==> src/rtl/rv_iommu_fq_wr_master_if.sv <==
// AXI request/response bundle between the fault-queue write master and the
// FQ port of the data-structures bus interface. Only the channels the write
// master drives or observes are carried.
interface rv_iommu_fq_wr_master_if;

  typedef struct packed {
    logic [3:0]  id;
    logic [63:0] addr;
    logic [7:0]  len;
    logic [2:0]  size;
    logic [1:0]  burst;
    logic        lock;
    logic [3:0]  cache;
    logic [2:0]  prot;
    logic [3:0]  qos;
    logic [3:0]  region;
    logic [5:0]  atop;
    logic        user;
  } axi_aw_t;

  typedef struct packed {
    logic [63:0] data;
    logic [7:0]  strb;
    logic        last;
    logic        user;
  } axi_w_t;

  typedef struct packed {
    logic [3:0] id;
    logic [1:0] resp;
    logic       user;
  } axi_b_t;

  typedef struct packed {
    axi_aw_t aw;
    logic    aw_valid;
    axi_w_t  w;
    logic    w_valid;
    logic    b_ready;
    logic    ar_valid;
    logic    r_ready;
  } axi_req_t;

  typedef struct packed {
    logic   aw_ready;
    logic   w_ready;
    axi_b_t b;
    logic   b_valid;
  } axi_rsp_t;

  axi_req_t mem_req;
  axi_rsp_t mem_resp;

  modport master (output mem_req, input mem_resp);
  modport slave  (input mem_req, output mem_resp);

endinterface

==> src/rtl/rv_iommu_fq_wr_master.sv <==
// IOMMU fault-queue AXI write master. Takes one 32-byte fault record, writes
// it as a single 4-beat INCR burst of 8-byte beats, waits for the write
// response and reports completion plus bus/alignment error status.
// Every bus output is decoded from registered state only, so there is no
// combinational path from the response channel back to any valid.
module rv_iommu_fq_wr_master #(
  parameter logic [3:0] AXI_ID = 4'b0001
) (
  input  logic                           clk_i,
  input  logic                           rst_i,
  input  logic                           req_valid_i,
  output logic                           req_ready_o,
  input  logic [63:0]                    req_addr_i,
  input  logic [255:0]                   req_data_i,
  output logic                           done_o,
  output logic                           error_o,
  output logic                           busy_o,
  rv_iommu_fq_wr_master_if.master        mem
);

  typedef enum logic [2:0] {
    S_IDLE = 3'd0,
    S_AW   = 3'd1,
    S_W    = 3'd2,
    S_B    = 3'd3,
    S_DONE = 3'd4
  } state_e;

  state_e        state_q, state_d;
  logic [1:0]    cnt_q, cnt_d;
  logic          flag_q, flag_d;
  logic [63:0]   addr_q, addr_d;
  logic [255:0]  data_q, data_d;

  // The B channel id/user fields carry nothing this block needs.
  logic unused_b;
  assign unused_b = ^{mem.mem_resp.b.id, mem.mem_resp.b.user};

  // Control state register; reset abandons any transaction in flight.
  always_ff @(posedge clk_i) begin
    if (rst_i) begin
      state_q <= S_IDLE;
      cnt_q   <= 2'd0;
      flag_q  <= 1'b0;
    end else begin
      state_q <= state_d;
      cnt_q   <= cnt_d;
      flag_q  <= flag_d;
    end
  end

  // Record payload holding register; only meaningful while a burst is active.
  always_ff @(posedge clk_i) begin
    addr_q <= addr_d;
    data_q <= data_d;
  end

  // Next-state logic: accept, address phase, four data beats, response.
  always_comb begin
    state_d = state_q;
    cnt_d   = cnt_q;
    flag_d  = flag_q;
    addr_d  = addr_q;
    data_d  = data_q;
    unique case (state_q)
      S_IDLE: begin
        if (req_valid_i) begin
          addr_d = req_addr_i;
          data_d = req_data_i;
          cnt_d  = 2'd0;
          // A misaligned record would straddle the 32-byte slot; reject it
          // without touching the bus.
          if (req_addr_i[4:0] != 5'd0) begin
            flag_d  = 1'b1;
            state_d = S_DONE;
          end else begin
            flag_d  = 1'b0;
            state_d = S_AW;
          end
        end
      end
      S_AW: begin
        if (mem.mem_resp.aw_ready) begin
          state_d = S_W;
        end
      end
      S_W: begin
        if (mem.mem_resp.w_ready) begin
          cnt_d = cnt_q + 2'd1;
          if (cnt_q == 2'd3) begin
            state_d = S_B;
          end
        end
      end
      S_B: begin
        if (mem.mem_resp.b_valid) begin
          // SLVERR (2'b10) and DECERR (2'b11) both have resp[1] set.
          flag_d  = mem.mem_resp.b.resp[1];
          state_d = S_DONE;
        end
      end
      S_DONE: begin
        state_d = S_IDLE;
      end
      default: begin
        state_d = S_IDLE;
      end
    endcase
  end

  // AXI request decode; W is only raised after the AW handshake so the
  // interface has already queued the routing ID when data arrives.
  always_comb begin
    mem.mem_req          = '0;
    mem.mem_req.aw.id    = AXI_ID;
    mem.mem_req.aw.addr  = addr_q;
    mem.mem_req.aw.len   = 8'd3;
    mem.mem_req.aw.size  = 3'd3;
    mem.mem_req.aw.burst = 2'b01;
    mem.mem_req.aw_valid = (state_q == S_AW);
    mem.mem_req.w.data   = data_q[{cnt_q, 6'b0} +: 64];
    mem.mem_req.w.strb   = 8'hFF;
    mem.mem_req.w.last   = (cnt_q == 2'd3);
    mem.mem_req.w_valid  = (state_q == S_W);
    mem.mem_req.b_ready  = (state_q == S_B);
    mem.mem_req.ar_valid = 1'b0;
    mem.mem_req.r_ready  = 1'b0;
  end

  // Handler-side status decode.
  always_comb begin
    req_ready_o = (state_q == S_IDLE);
    busy_o      = (state_q != S_IDLE);
    done_o      = (state_q == S_DONE);
    error_o     = (state_q == S_DONE) && flag_q;
  end

endmodule

==> src/flat_wrapper.sv <==
// flat-port wrapper written by rule: the top's interface ports become plain ports
module rv_iommu_fq_wr_master_flat 
#(
  parameter logic [3:0] AXI_ID = 4'b0001
)
  (clk_i, rst_i, req_valid_i, req_ready_o, req_addr_i, req_data_i, done_o, error_o, busy_o, mem_mem_req, mem_mem_resp);
  rv_iommu_fq_wr_master_if mem_i ();
  input  logic clk_i;
  input  logic rst_i;
  input  logic req_valid_i;
  output logic req_ready_o;
  input  logic [63:0] req_addr_i;
  input  logic [255:0] req_data_i;
  output logic done_o;
  output logic error_o;
  output logic busy_o;
  output wire logic [$bits(mem_i.mem_req)-1:0] mem_mem_req;
  input wire logic [$bits(mem_i.mem_resp)-1:0] mem_mem_resp;
  assign mem_mem_req = mem_i.mem_req;
  assign mem_i.mem_resp = mem_mem_resp;
  rv_iommu_fq_wr_master #(.AXI_ID(AXI_ID)) u_core (.clk_i(clk_i), .rst_i(rst_i), .req_valid_i(req_valid_i), .req_ready_o(req_ready_o), .req_addr_i(req_addr_i), .req_data_i(req_data_i), .done_o(done_o), .error_o(error_o), .busy_o(busy_o), .mem(mem_i));
endmodule
==> config.mk <==
export PLATFORM = asap7
export DESIGN_NAME = rv_iommu_fq_wr_master_flat
export DESIGN_NICKNAME = d
export VERILOG_FILES = /design/src/rtl/rv_iommu_fq_wr_master_if.sv /design/src/rtl/rv_iommu_fq_wr_master.sv /design/src/flat_wrapper.sv
export SDC_FILE = /design/constraint.sdc
export NUM_CORES = 1
export LEC_CHECK = 0
export BUFFER_PORTS_ARGS = -buffer_cell BUFx2_ASAP7_75t_R
export CAP_MARGIN = 20
export CORE_AREA = 2.5 2.5 25.4 25.6
export CORNER = BC
export CTS_CLUSTER_SIZE = 8
export DETAILED_ROUTE_END_ITERATION = 8
export DIE_AREA = 0 0 27.9 28.1
export PLACE_DENSITY = 0.66
export SLEW_MARGIN = 10
export SYNTH_ARGS = -nofsm -noshare
export SYNTH_HDL_FRONTEND = slang
export SYNTH_SLANG_ARGS = --single-unit
==> constraint.sdc <==
# times in ps, capacitances in fF
create_clock -name clk_i -period 260 [get_ports clk_i]
set_clock_uncertainty 20 [all_clocks]
set_input_delay 13 -clock clk_i [delete_from_list [all_inputs] [get_ports clk_i]]
set_output_delay 13 -clock clk_i [all_outputs]
set_load 2 [all_outputs]
==> impl_summary.log, run 1 <==
[metrics] run status: finished with violations
[metrics] failing checks: negative hold slack, negative setup slack
[metrics] clock transition at the registers of the reported paths: 8 ps
[metrics] end-of-flow core utilization: 0.645
[metrics] Synth Warn #: 1
[metrics] final cell count without fillers: 3,273
[metrics] post-route worst setup slack: -23.5 ps
[metrics] total clock buffers created by CTS: 46
[metrics] Least-Margin Pin Slew: 141 ps
[metrics] H-tree depth reported by CTS: 2
[metrics] number of violations of the max-capacitance limit: 0
[metrics] share of layout cells above drive strength 1: 0.559
[metrics] crit-path max FO: 26
[metrics] leading cell type by number of instances after synthesis: AO21x1_ASAP7_75t_R
[metrics] average instance area after synthesis: 0.127 µm²
[metrics] # DRC: 0
[metrics] Die Outline Area: 784 µm²
[metrics] largest net degree at the start of global routing: 46
[metrics] buffer cell driving the clock tree root: BUFx8_ASAP7_75t_R
[metrics] count of pins on the block boundary: 520
[metrics] DRT Pass-1 Iters: 4
[metrics] Final Hold Slack: -42.1 ps
[metrics] nets: 3,428
[metrics] shortest period the worst path allows: 284 ps
[metrics] maximum clock path buffer count: 3
[metrics] Leakage Power: 209 nW
[metrics] wire length of the first global-routing pass: 9.46 mm
[metrics] number of clock sinks: 326
[metrics] Post-Synthesis Cells: 1,633
[metrics] final design instance area without fill: 334 µm²
[metrics] number of synthesized register bits: 326
[metrics] data arrival time of the critical path: 251 ps
[metrics] Critical Path Sink Type: output pin
[metrics] initial standard-cell utilization of the core: 0.400
[metrics] Area contributors post-synth: DFFHQNx1_ASAP7_75t_R 46%, AO21x1_ASAP7_75t_R 16%, NOR2x1_ASAP7_75t_R 14%
[metrics] latest clock arrival within the worst-skew pair: 72 ps
[metrics] Setup Total Neg Slack: -972 ps
[metrics] placer congestion estimate: 0.569
[metrics] cell type with the highest aggregate area in the netlist: DFFHQNx1_ASAP7_75t_R
[metrics] top post-synthesis cells by count: 389 x AO21x1_ASAP7_75t_R, 326 x DFFHQNx1_ASAP7_75t_R, 323 x NOR2x1_ASAP7_75t_R
[metrics] headroom to the max-slew limit: 0.561
[metrics] unrepaired setup endpoints after global routing: true
[metrics] layout overhead on the synthesized area: 61.1%
[metrics] max-slew violation count: 0
[metrics] via count of the first global-routing pass: 16,900
[metrics] global route total overflow: 0
[metrics] Die Y-Extent: 28.1 µm
[metrics] count of placed standard cells including taps: 2,197
[metrics] WL per Instance: 2.38 µm
[metrics] diodes inserted: 0
[metrics] via count: 21,000
[metrics] post-synth cell types: 21
[metrics] path type of the worst min-delay path: input port to register
[metrics] share of the yosys chip area belonging to registers: 0.458
[metrics] total core area: 518 µm²
[metrics] top flip-flop cell by instance count after synthesis: DFFHQNx1_ASAP7_75t_R
[metrics] DR vias/cell: 6.42
[metrics] final period utilization: 1.09
[metrics] type of the worst setup path: register to output pin
[metrics] post-route antenna net violation count: 0
[metrics] final WL: 7.80 mm
[metrics] final setup violating endpoints: 64
[metrics] worst IR drop on VDD: 8.76 mV
[metrics] count of input and output buffers: 462
[metrics] share of synthesized registers carrying an async set or reset: 0
[metrics] total power density per cell area: 33,500 nW/µm²
[metrics] fraction of post-synthesis cell area in the top cell type by area: 0.458
[metrics] CP Data Required Time: 227 ps
[metrics] violation count after the first detailed-route iteration: 576
[metrics] TritonCTS clock tree: built
[metrics] overall track demand over capacity in global routing: 0.0954
[metrics] HPWL Detailed: 4.50 mm
[metrics] fmax: 3530 MHz
[metrics] total number of placement rows: 84
[metrics] nature of the critical path startpoint: register
[metrics] Placed Area: 240 µm²
[metrics] Netlist Area Pre-Place: 207 µm²
[metrics] Die X: 27.9 µm
[metrics] Final Hold Violating Endpoints: 274
## registers in the layout, summed over array words and instances, names as in the netlist
name,cells
u_core.addr_q,64
u_core.flag_q,1
u_core.cnt_q,2
u_core.state_q,3
u_core.data_q,256
## worst max-delay path: stages, from the launching register on
cell and delay (ps):
DFFHQNx3_ASAP7_75t_R 53, BUFx6f_ASAP7_75t_R 20, BUFx12f_ASAP7_75t_R 18, NAND2x1_ASAP7_75t_R 8
OA211x2_ASAP7_75t_R 26, AO21x1_ASAP7_75t_R 17, BUFx2_ASAP7_75t_R 17
## area by class of cell
cell class	count	area [µm²]
clock buffer	58	15.7
fill	2116	184
inverter	138	6.15
multi-input combinational	997	91.6
sequential	326	95.1
tap	168	4.90
tie	51	2.23
timing repair buffer	1535	118
## power by group
part           internal [mW]  switching (mW)  total, mW
Clock                   1.67           0.859       2.53
Combinational           2.37            1.92       4.29
Sequential              3.60           0.763       4.36
## stage by stage
step | power, mW | setup slack [ps]
2_1_floorplan | 7.01 | 52.1
3_3_place_gp | 7.70 | 39.3
3_5_place_dp | 7.73 | 34.3
4_1_cts | 10.7 | -17.9
5_1_grt | 11.5 | -29.0
6_report | 11.2 | -23.5
## timing repair
item,in CTS,in global routing
gates cloned,6,4
setup buffers,5,1
gates resized for setup,60,51
hold buffers,455,547
pin swaps,11,9
hold endpoints to repair,326,326
endpoints found under the setup margin,65,64
## routing by layer
metal	routed length (µm)	up-vias	track usage
M2	2420	10800	0.185
M5	550	2	0.0542
M4	1200	405	0.0639
M6	0	0	0
M7	0	-	0
M1	-	8084	-
M3	3640	1753	0.171
## placed cells by master (no fill, tap or decap), types with 18 or more instances in the layout
cell                  Yosys  final
BUFx2_ASAP7_75t_R        95   1432
AO21x1_ASAP7_75t_R      389    389
DFFHQNx1_ASAP7_75t_R    326    324
NOR2x1_ASAP7_75t_R      323    323
INVx1_ASAP7_75t_R       138    136
OA211x2_ASAP7_75t_R      67     67
OAI21x1_ASAP7_75t_R      66     66
OR2x2_ASAP7_75t_R        64     64
NAND2x1_ASAP7_75t_R      67     62
BUFx3_ASAP7_75t_R        66     61
BUFx16f_ASAP7_75t_R       0     44
TIELOx1_ASAP7_75t_R       1     37
BUFx6f_ASAP7_75t_R        1     25
BUFx12f_ASAP7_75t_R       8     18
## path summary, 6_finish.rpt
path | from | endpoint | slack [ps] | depth (start not counted)
worst max-delay path | u_core.cnt_q[0] | mem_mem_req[28] | -24 | 6
worst min-delay path | req_data_i[172] | u_core.data_q[172] | -42 | 4
worst max register to register | u_core.cnt_q[0] | u_core.state_q[0] | 8 | 10
worst min register to register | u_core.data_q[108] | u_core.data_q[108] | 29 | 2
## cells by family (layout without fill, tap and decap cells)
family | Yosys count | in the layout | synth area share
flops | 326 | 326 | 0.458
compound gates | 527 | 527 | 0.242
simple gates | 470 | 470 | 0.199
other cells | 2 | 51 | 0.000422
buf+inv | 308 | 1731 | 0.101
Note: power is estimated with default switching activity, not from simulation.
==> inputs of run 2 (changes only) <==
==> constraint.sdc (replaced) <==
# times in ps, capacitances in fF
create_clock -name clk_i -period 260 [get_ports clk_i]
set_clock_uncertainty 20 [all_clocks]
set_input_delay 52 -clock clk_i [delete_from_list [all_inputs] [get_ports clk_i]]
set_output_delay 52 -clock clk_i [all_outputs]
set_load 2 [all_outputs]
==> run 2 against run 1 <==
  * The run ends with negative setup slack unresolved
  * Global-route usage fell by 0.14 points
  * Cell count fell by 1.0%
  * Power rose by 3.9%
  * Sequential power barely moved
  * Critical path type unchanged
  * Largest cell class unchanged
==> impl_summary.log, run 2 (synthesized netlist as in run 1, its figures left out) <==
[metrics] failing checks: negative setup slack
[metrics] number of violations of the max-capacitance limit: 0
[metrics] total core area: 518 µm²
[metrics] Regs by FF count: u_core.data_q (256), u_core.addr_q (64), u_core.state_q (3)
[metrics] shortest period the worst path allows: 312 ps
[metrics] diodes inserted: 0
[metrics] max-slew violation count: 0
[metrics] final period utilization: 1.20
[metrics] DR vias/cell: 6.24
[metrics] R2R Path Start: u_core.state_q[0]
[metrics] via count of the first global-routing pass: 16,800
[metrics] TritonCTS clock tree: built
[metrics] run status: finished with violations
[metrics] worst IR drop on VDD: 8.84 mV
[metrics] Leakage Power: 210 nW
[metrics] type of the worst setup path: register to output pin
[metrics] violation count after the first detailed-route iteration: 497
[metrics] detailed-routed wire length on M3: 3.43 mm
[metrics] H-tree depth reported by CTS: 2
[metrics] Hold Crit Depth: 4
[metrics] total number of placement rows: 84
[metrics] most common cell after layout, fill and taps aside: BUFx2_ASAP7_75t_R
[metrics] Final Hold Slack: 5.31 ps
[metrics] Largest register FFs: 256
[metrics] number of clock sinks: 326
[metrics] layout overhead on the synthesized area: 60.7%
[metrics] Critical Path Sink Type: output pin
[metrics] data arrival time of the critical path: 240 ps
[metrics] maximum clock path buffer count: 3
[metrics] share of layout cells above drive strength 1: 0.555
[metrics] count of pins on the block boundary: 520
[metrics] final setup violating endpoints: 92
[metrics] startpoint of the worst setup timing path: u_core.cnt_q[0]
[metrics] nets: 3,394
[metrics] CP Data Required Time: 188 ps
[metrics] overall track demand over capacity in global routing: 0.0940
[metrics] count of input and output buffers: 462
[metrics] GR Util M2: 0.177
[metrics] headroom to the max-slew limit: 0.528
[metrics] post-route worst setup slack: -51.7 ps
[metrics] wire length of the first global-routing pass: 9.32 mm
[metrics] wire length on M4: 1.14 mm
[metrics] Die Y-Extent: 28.1 µm
[metrics] global route total overflow: 0
[metrics] total power density per cell area: 34,900 nW/µm²
[metrics] WL per Instance: 2.27 µm
[metrics] M2 WL: 2.31 mm
[metrics] nature of the critical path startpoint: register
[metrics] crit-path max FO: 11
[metrics] fmax: 3210 MHz
[metrics] worst r2r path cells: 6
[metrics] M4 usage: 0.0682
[metrics] register with the most flip-flops: u_core.data_q
[metrics] post-route antenna net violation count: 0
[metrics] via count: 20,200
[metrics] final WL: 7.35 mm
[metrics] Die X: 27.9 µm
[metrics] M3 Usage GRT: 0.171
[metrics] Placement Setup Slack: 16.3 ps
[metrics] top library cells by usage in the layout, fill and taps aside: 1,403 x BUFx2_ASAP7_75t_R, 389 x AO21x1_ASAP7_75t_R, 324 x DFFHQNx1_ASAP7_75t_R
[metrics] largest net degree at the start of global routing: 85
[metrics] launch point of the worst hold path: mem_mem_resp[3]
[metrics] HPWL Detailed: 4.45 mm
[metrics] Final Hold Violating Endpoints: 0
[metrics] # DRC: 0
[metrics] placer congestion estimate: 0.574
[metrics] DRT Pass-1 Iters: 4
[metrics] Die Outline Area: 784 µm²
[metrics] path type of the worst min-delay path: input port to register
[metrics] buffer cell driving the clock tree root: BUFx8_ASAP7_75t_R
[metrics] latest clock arrival within the worst-skew pair: 73 ps
[metrics] total clock buffers created by CTS: 46
[metrics] initial standard-cell utilization of the core: 0.400
[metrics] clock transition at the registers of the reported paths: 8 ps
[metrics] routing layer with the top usage in global route: M2
[metrics] unrepaired setup endpoints after global routing: true
[metrics] Least-Margin Pin Slew: 151 ps
## run 2: what timing repair did
action,in CTS,in global routing
hold endpoints to repair,326,175
hold buffers,453,517
resized for setup,76,35
cloned,4,7
setup buffers,5,7
pin swaps,18,13
setup endpoints to repair,68,92
## run 2: worst paths after layout
kind                                           end  slack (ps)
worst max-delay path               mem_mem_req[64]         -52
worst min register to register       u_core.flag_q          28
worst max register to register  u_core.data_q[164]         -14
worst min-delay path                 u_core.flag_q           5
## run 2: area by class of cell
class / instances / area, µm²
fill: 2267 / 185
timing repair buffer: 1501 / 118
sequential: 326 / 95.1
multi-input combinational: 997 / 91.7
clock buffer: 58 / 15.7
inverter: 138 / 6.20
tap: 168 / 4.90
tie: 51 / 2.23
## run 2: routing by layer
layer / up-vias / part of all wire
M4: 370 / 0.15
M1: 8016 / -
M6: 0 / 0
M2: 10300 / 0.31
M7: - / 0
M3: 1537 / 0.47
M5: 6 / 0.064
## run 2: critical path, cell delays in order, from the launching register on
cell	delay, ps
DFFHQNx3_ASAP7_75t_R	54
BUFx12f_ASAP7_75t_R	19
BUFx6f_ASAP7_75t_R	20
NAND2x1_ASAP7_75t_R	7
OA211x2_ASAP7_75t_R	27
AO21x1_ASAP7_75t_R	17
BUFx2_ASAP7_75t_R	16
## run 2: per-stage QoR
step,total power [mW],setup TNS (ps),util,instance area (µm²),instances
final,11.6,-3161,0.644,333,3239
after global routing,11.9,-3688,0.644,333,3239
after CTS,10.8,-3082,0.565,293,2709
after detailed placement,7.74,0,0.464,240,2189
after global placement,7.71,0,0.464,240,2189
after floorplan,7.01,0,-,210,1682
## run 2: report_power, final
group | total [mW] | internal (mW) | switching [mW]
Combinational | 4.75 | 2.75 | 2.01
Sequential | 4.34 | 3.60 | 0.743
Clock | 2.52 | 1.67 | 0.851
==> inputs of run 3 (changes only) <==
Settings changed: PLACE_DENSITY 0.66 to 0.77.
==> run 3 against run 2 <==
  * The flow still finishes with violations (negative setup slack)
  * Die area did not move
  * Critical path type unchanged
  * Critical path depth fell by 1
  * Hold slack got worse by 3.3 ps
  * Global-route usage rose by 0.61 points
  * Cell count barely moved
  * Combinational power rose by 1%
==> impl_summary.log, run 3 (synthesized netlist as in run 1, its figures left out) <==
[metrics] via count: 21,100
[metrics] shortest period the worst path allows: 324 ps
[metrics] via count of the first global-routing pass: 17,500
[metrics] placer congestion estimate: 0.593
[metrics] failing checks: negative setup slack
[metrics] post-route worst setup slack: -64.0 ps
[metrics] Least-Margin Pin Slew: 157 ps
[metrics] TritonCTS clock tree: built
[metrics] nature of the critical path startpoint: register
[metrics] DR vias/cell: 6.52
[metrics] design internal power: 8.00 mW
[metrics] Final Hold Violating Endpoints: 0
[metrics] CP Data Required Time: 188 ps
[metrics] switching component of the power: 3.74 mW
[metrics] most common cell after layout, fill and taps aside: BUFx2_ASAP7_75t_R
[metrics] Placed Area: 241 µm²
[metrics] final WL: 8.04 mm
[metrics] share of layout cells above drive strength 1: 0.555
[metrics] Sequential Power Share: 0.373
[metrics] worst IR drop on VDD: 10.3 mV
[metrics] worst r2r path cells: 6
[metrics] Leakage Power: 208 nW
[metrics] type of the worst setup path: register to output pin
[metrics] data arrival time of the critical path: 252 ps
[metrics] maximum clock path buffer count: 3
[metrics] final design instance area without fill: 332 µm²
[metrics] Sw Ratio: 0.319
[metrics] fmax: 3090 MHz
[metrics] initial standard-cell utilization of the core: 0.400
[metrics] DRT Pass-1 Iters: 4
[metrics] layout overhead on the synthesized area: 60.2%
[metrics] overall track demand over capacity in global routing: 0.100
[metrics] logic gate share of total power: 0.411
[metrics] largest net degree at the start of global routing: 71
[metrics] top library cells by usage in the layout, fill and taps aside: 1,399 x BUFx2_ASAP7_75t_R, 389 x AO21x1_ASAP7_75t_R, 324 x DFFHQNx1_ASAP7_75t_R
[metrics] count of input and output buffers: 462
[metrics] Die X: 27.9 µm
[metrics] total clock buffers created by CTS: 46
[metrics] run status: finished with violations
[metrics] Clk pwr share: 0.217
[metrics] Critical Path Sink Type: output pin
[metrics] Largest register FFs: 256
[metrics] max-slew violation count: 0
[metrics] fill count: 1,842
[metrics] H-tree depth reported by CTS: 2
[metrics] buffer cell driving the clock tree root: BUFx8_ASAP7_75t_R
[metrics] Regs by FF count: u_core.data_q (256), u_core.addr_q (64), u_core.state_q (3)
[metrics] Die Y-Extent: 28.1 µm
[metrics] total core area: 518 µm²
[metrics] final period utilization: 1.25
[metrics] crit-path max FO: 36
[metrics] wire length of the first global-routing pass: 9.89 mm
[metrics] register with the most flip-flops: u_core.data_q
[metrics] total power density per cell area: 35,300 nW/µm²
[metrics] # DRC: 0
[metrics] clock transition at the registers of the reported paths: 8 ps
[metrics] total number of placement rows: 84
[metrics] HPWL Detailed: 4.48 mm
[metrics] Die Outline Area: 784 µm²
[metrics] diodes inserted: 0
[metrics] global route total overflow: 0
[metrics] final setup violating endpoints: 80
[metrics] post-route antenna net violation count: 0
[metrics] headroom to the max-slew limit: 0.508
[metrics] latest clock arrival within the worst-skew pair: 71 ps
[metrics] unrepaired setup endpoints after global routing: true
[metrics] path type of the worst min-delay path: input port to register
[metrics] count of pins on the block boundary: 520
[metrics] nets: 3,395
[metrics] violation count after the first detailed-route iteration: 496
[metrics] WL per Instance: 2.48 µm
[metrics] Hold Crit Depth: 4
[metrics] number of clock sinks: 326
[metrics] Placement Setup Slack: 11.4 ps
[metrics] number of violations of the max-capacitance limit: 0
==> run 3: cell count changes in the layout (fill, tap and decap cells not counted), moves of 2 or more <==
cell | previous run | this run
BUFx6f_ASAP7_75t_R | 19 | 29
BUFx12f_ASAP7_75t_R | 18 | 11
BUFx2_ASAP7_75t_R | 1403 | 1399
BUFx3_ASAP7_75t_R | 57 | 60
BUFx24_ASAP7_75t_R | 5 | 3
==> run 3: repair_timing <==
action	CTS	global route
gates cloned	3	3
hold buffers	456	511
pin swaps	14	9
endpoints found under the setup margin	68	68
gates resized for setup	71	14
hold endpoints to repair	326	174
setup buffers	8	1
==> run 3: cell type report <==
type / count / area, µm² / area share
tie: 51 / 2.23 / 0.00671
timing repair buffer: 1502 / 117 / 0.351
tap: 168 / 4.90 / 0.0147
multi-input combinational: 997 / 91.8 / 0.276
clock buffer: 58 / 15.7 / 0.0472
inverter: 138 / 6.12 / 0.0184
sequential: 326 / 95.1 / 0.286
==> run 3: worst max-delay path, cell delays in order (launching register included) <==
cell and delay (ps):
DFFHQNx2_ASAP7_75t_R 43, INVx2_ASAP7_75t_R 9, BUFx10_ASAP7_75t_R 18, OA211x2_ASAP7_75t_R 51, AO21x1_ASAP7_75t_R 17, BUFx3_ASAP7_75t_R 15
==> run 3: power by group through the flow <==
stage	registers, mW	clock network [mW]	logic [mW]
floorplan	4.29	0	2.73
CTS	4.32	2.53	4.02
global placement	4.34	0	3.36
finish	4.38	2.54	4.82
global route	4.41	2.61	5.00
detailed placement	4.35	0	3.39
==> run 3: path summary, 6_finish.rpt <==
| kind | end | start | slack (ps) |
|---|---|---|---|
| worst max register to register | u_core.data_q[138] | u_core.state_q[1] | -10 |
| worst max-delay path | mem_mem_req[45] | u_core.cnt_q[1] | -64 |
| worst min register to register | u_core.flag_q | u_core.flag_q | 28 |
| worst min-delay path | u_core.data_q[63] | req_data_i[63] | 2 |
==> run 3: metal layers <==
| layer | vias up | track usage | wire length [µm] |
|---|---|---|---|
| M3 | 1884 | 0.191 | 3840 |
| M2 | 10800 | 0.182 | 2340 |
| M7 | - | 0 | 0 |
| M5 | 4 | 0.0532 | 606 |
| M4 | 454 | 0.0668 | 1240 |
| M1 | 8018 | - | - |
| M6 | 0 | 0 | 4 |
==> run 3: through the flow <==
stage          total power [mW]   util  hold WS (ps)  cells  TNS, ps
6_report                   11.7  0.642          1.99   3240    -3493
5_1_grt                    12.0  0.642         0.817   3240    -3860
4_1_cts                    10.9  0.568         -27.6   2725    -3269
3_5_place_dp               7.75  0.465          26.4   2200        0
3_3_place_gp               7.70  0.465          26.4   2200        0
2_1_floorplan              7.01      -          25.3   1682        0
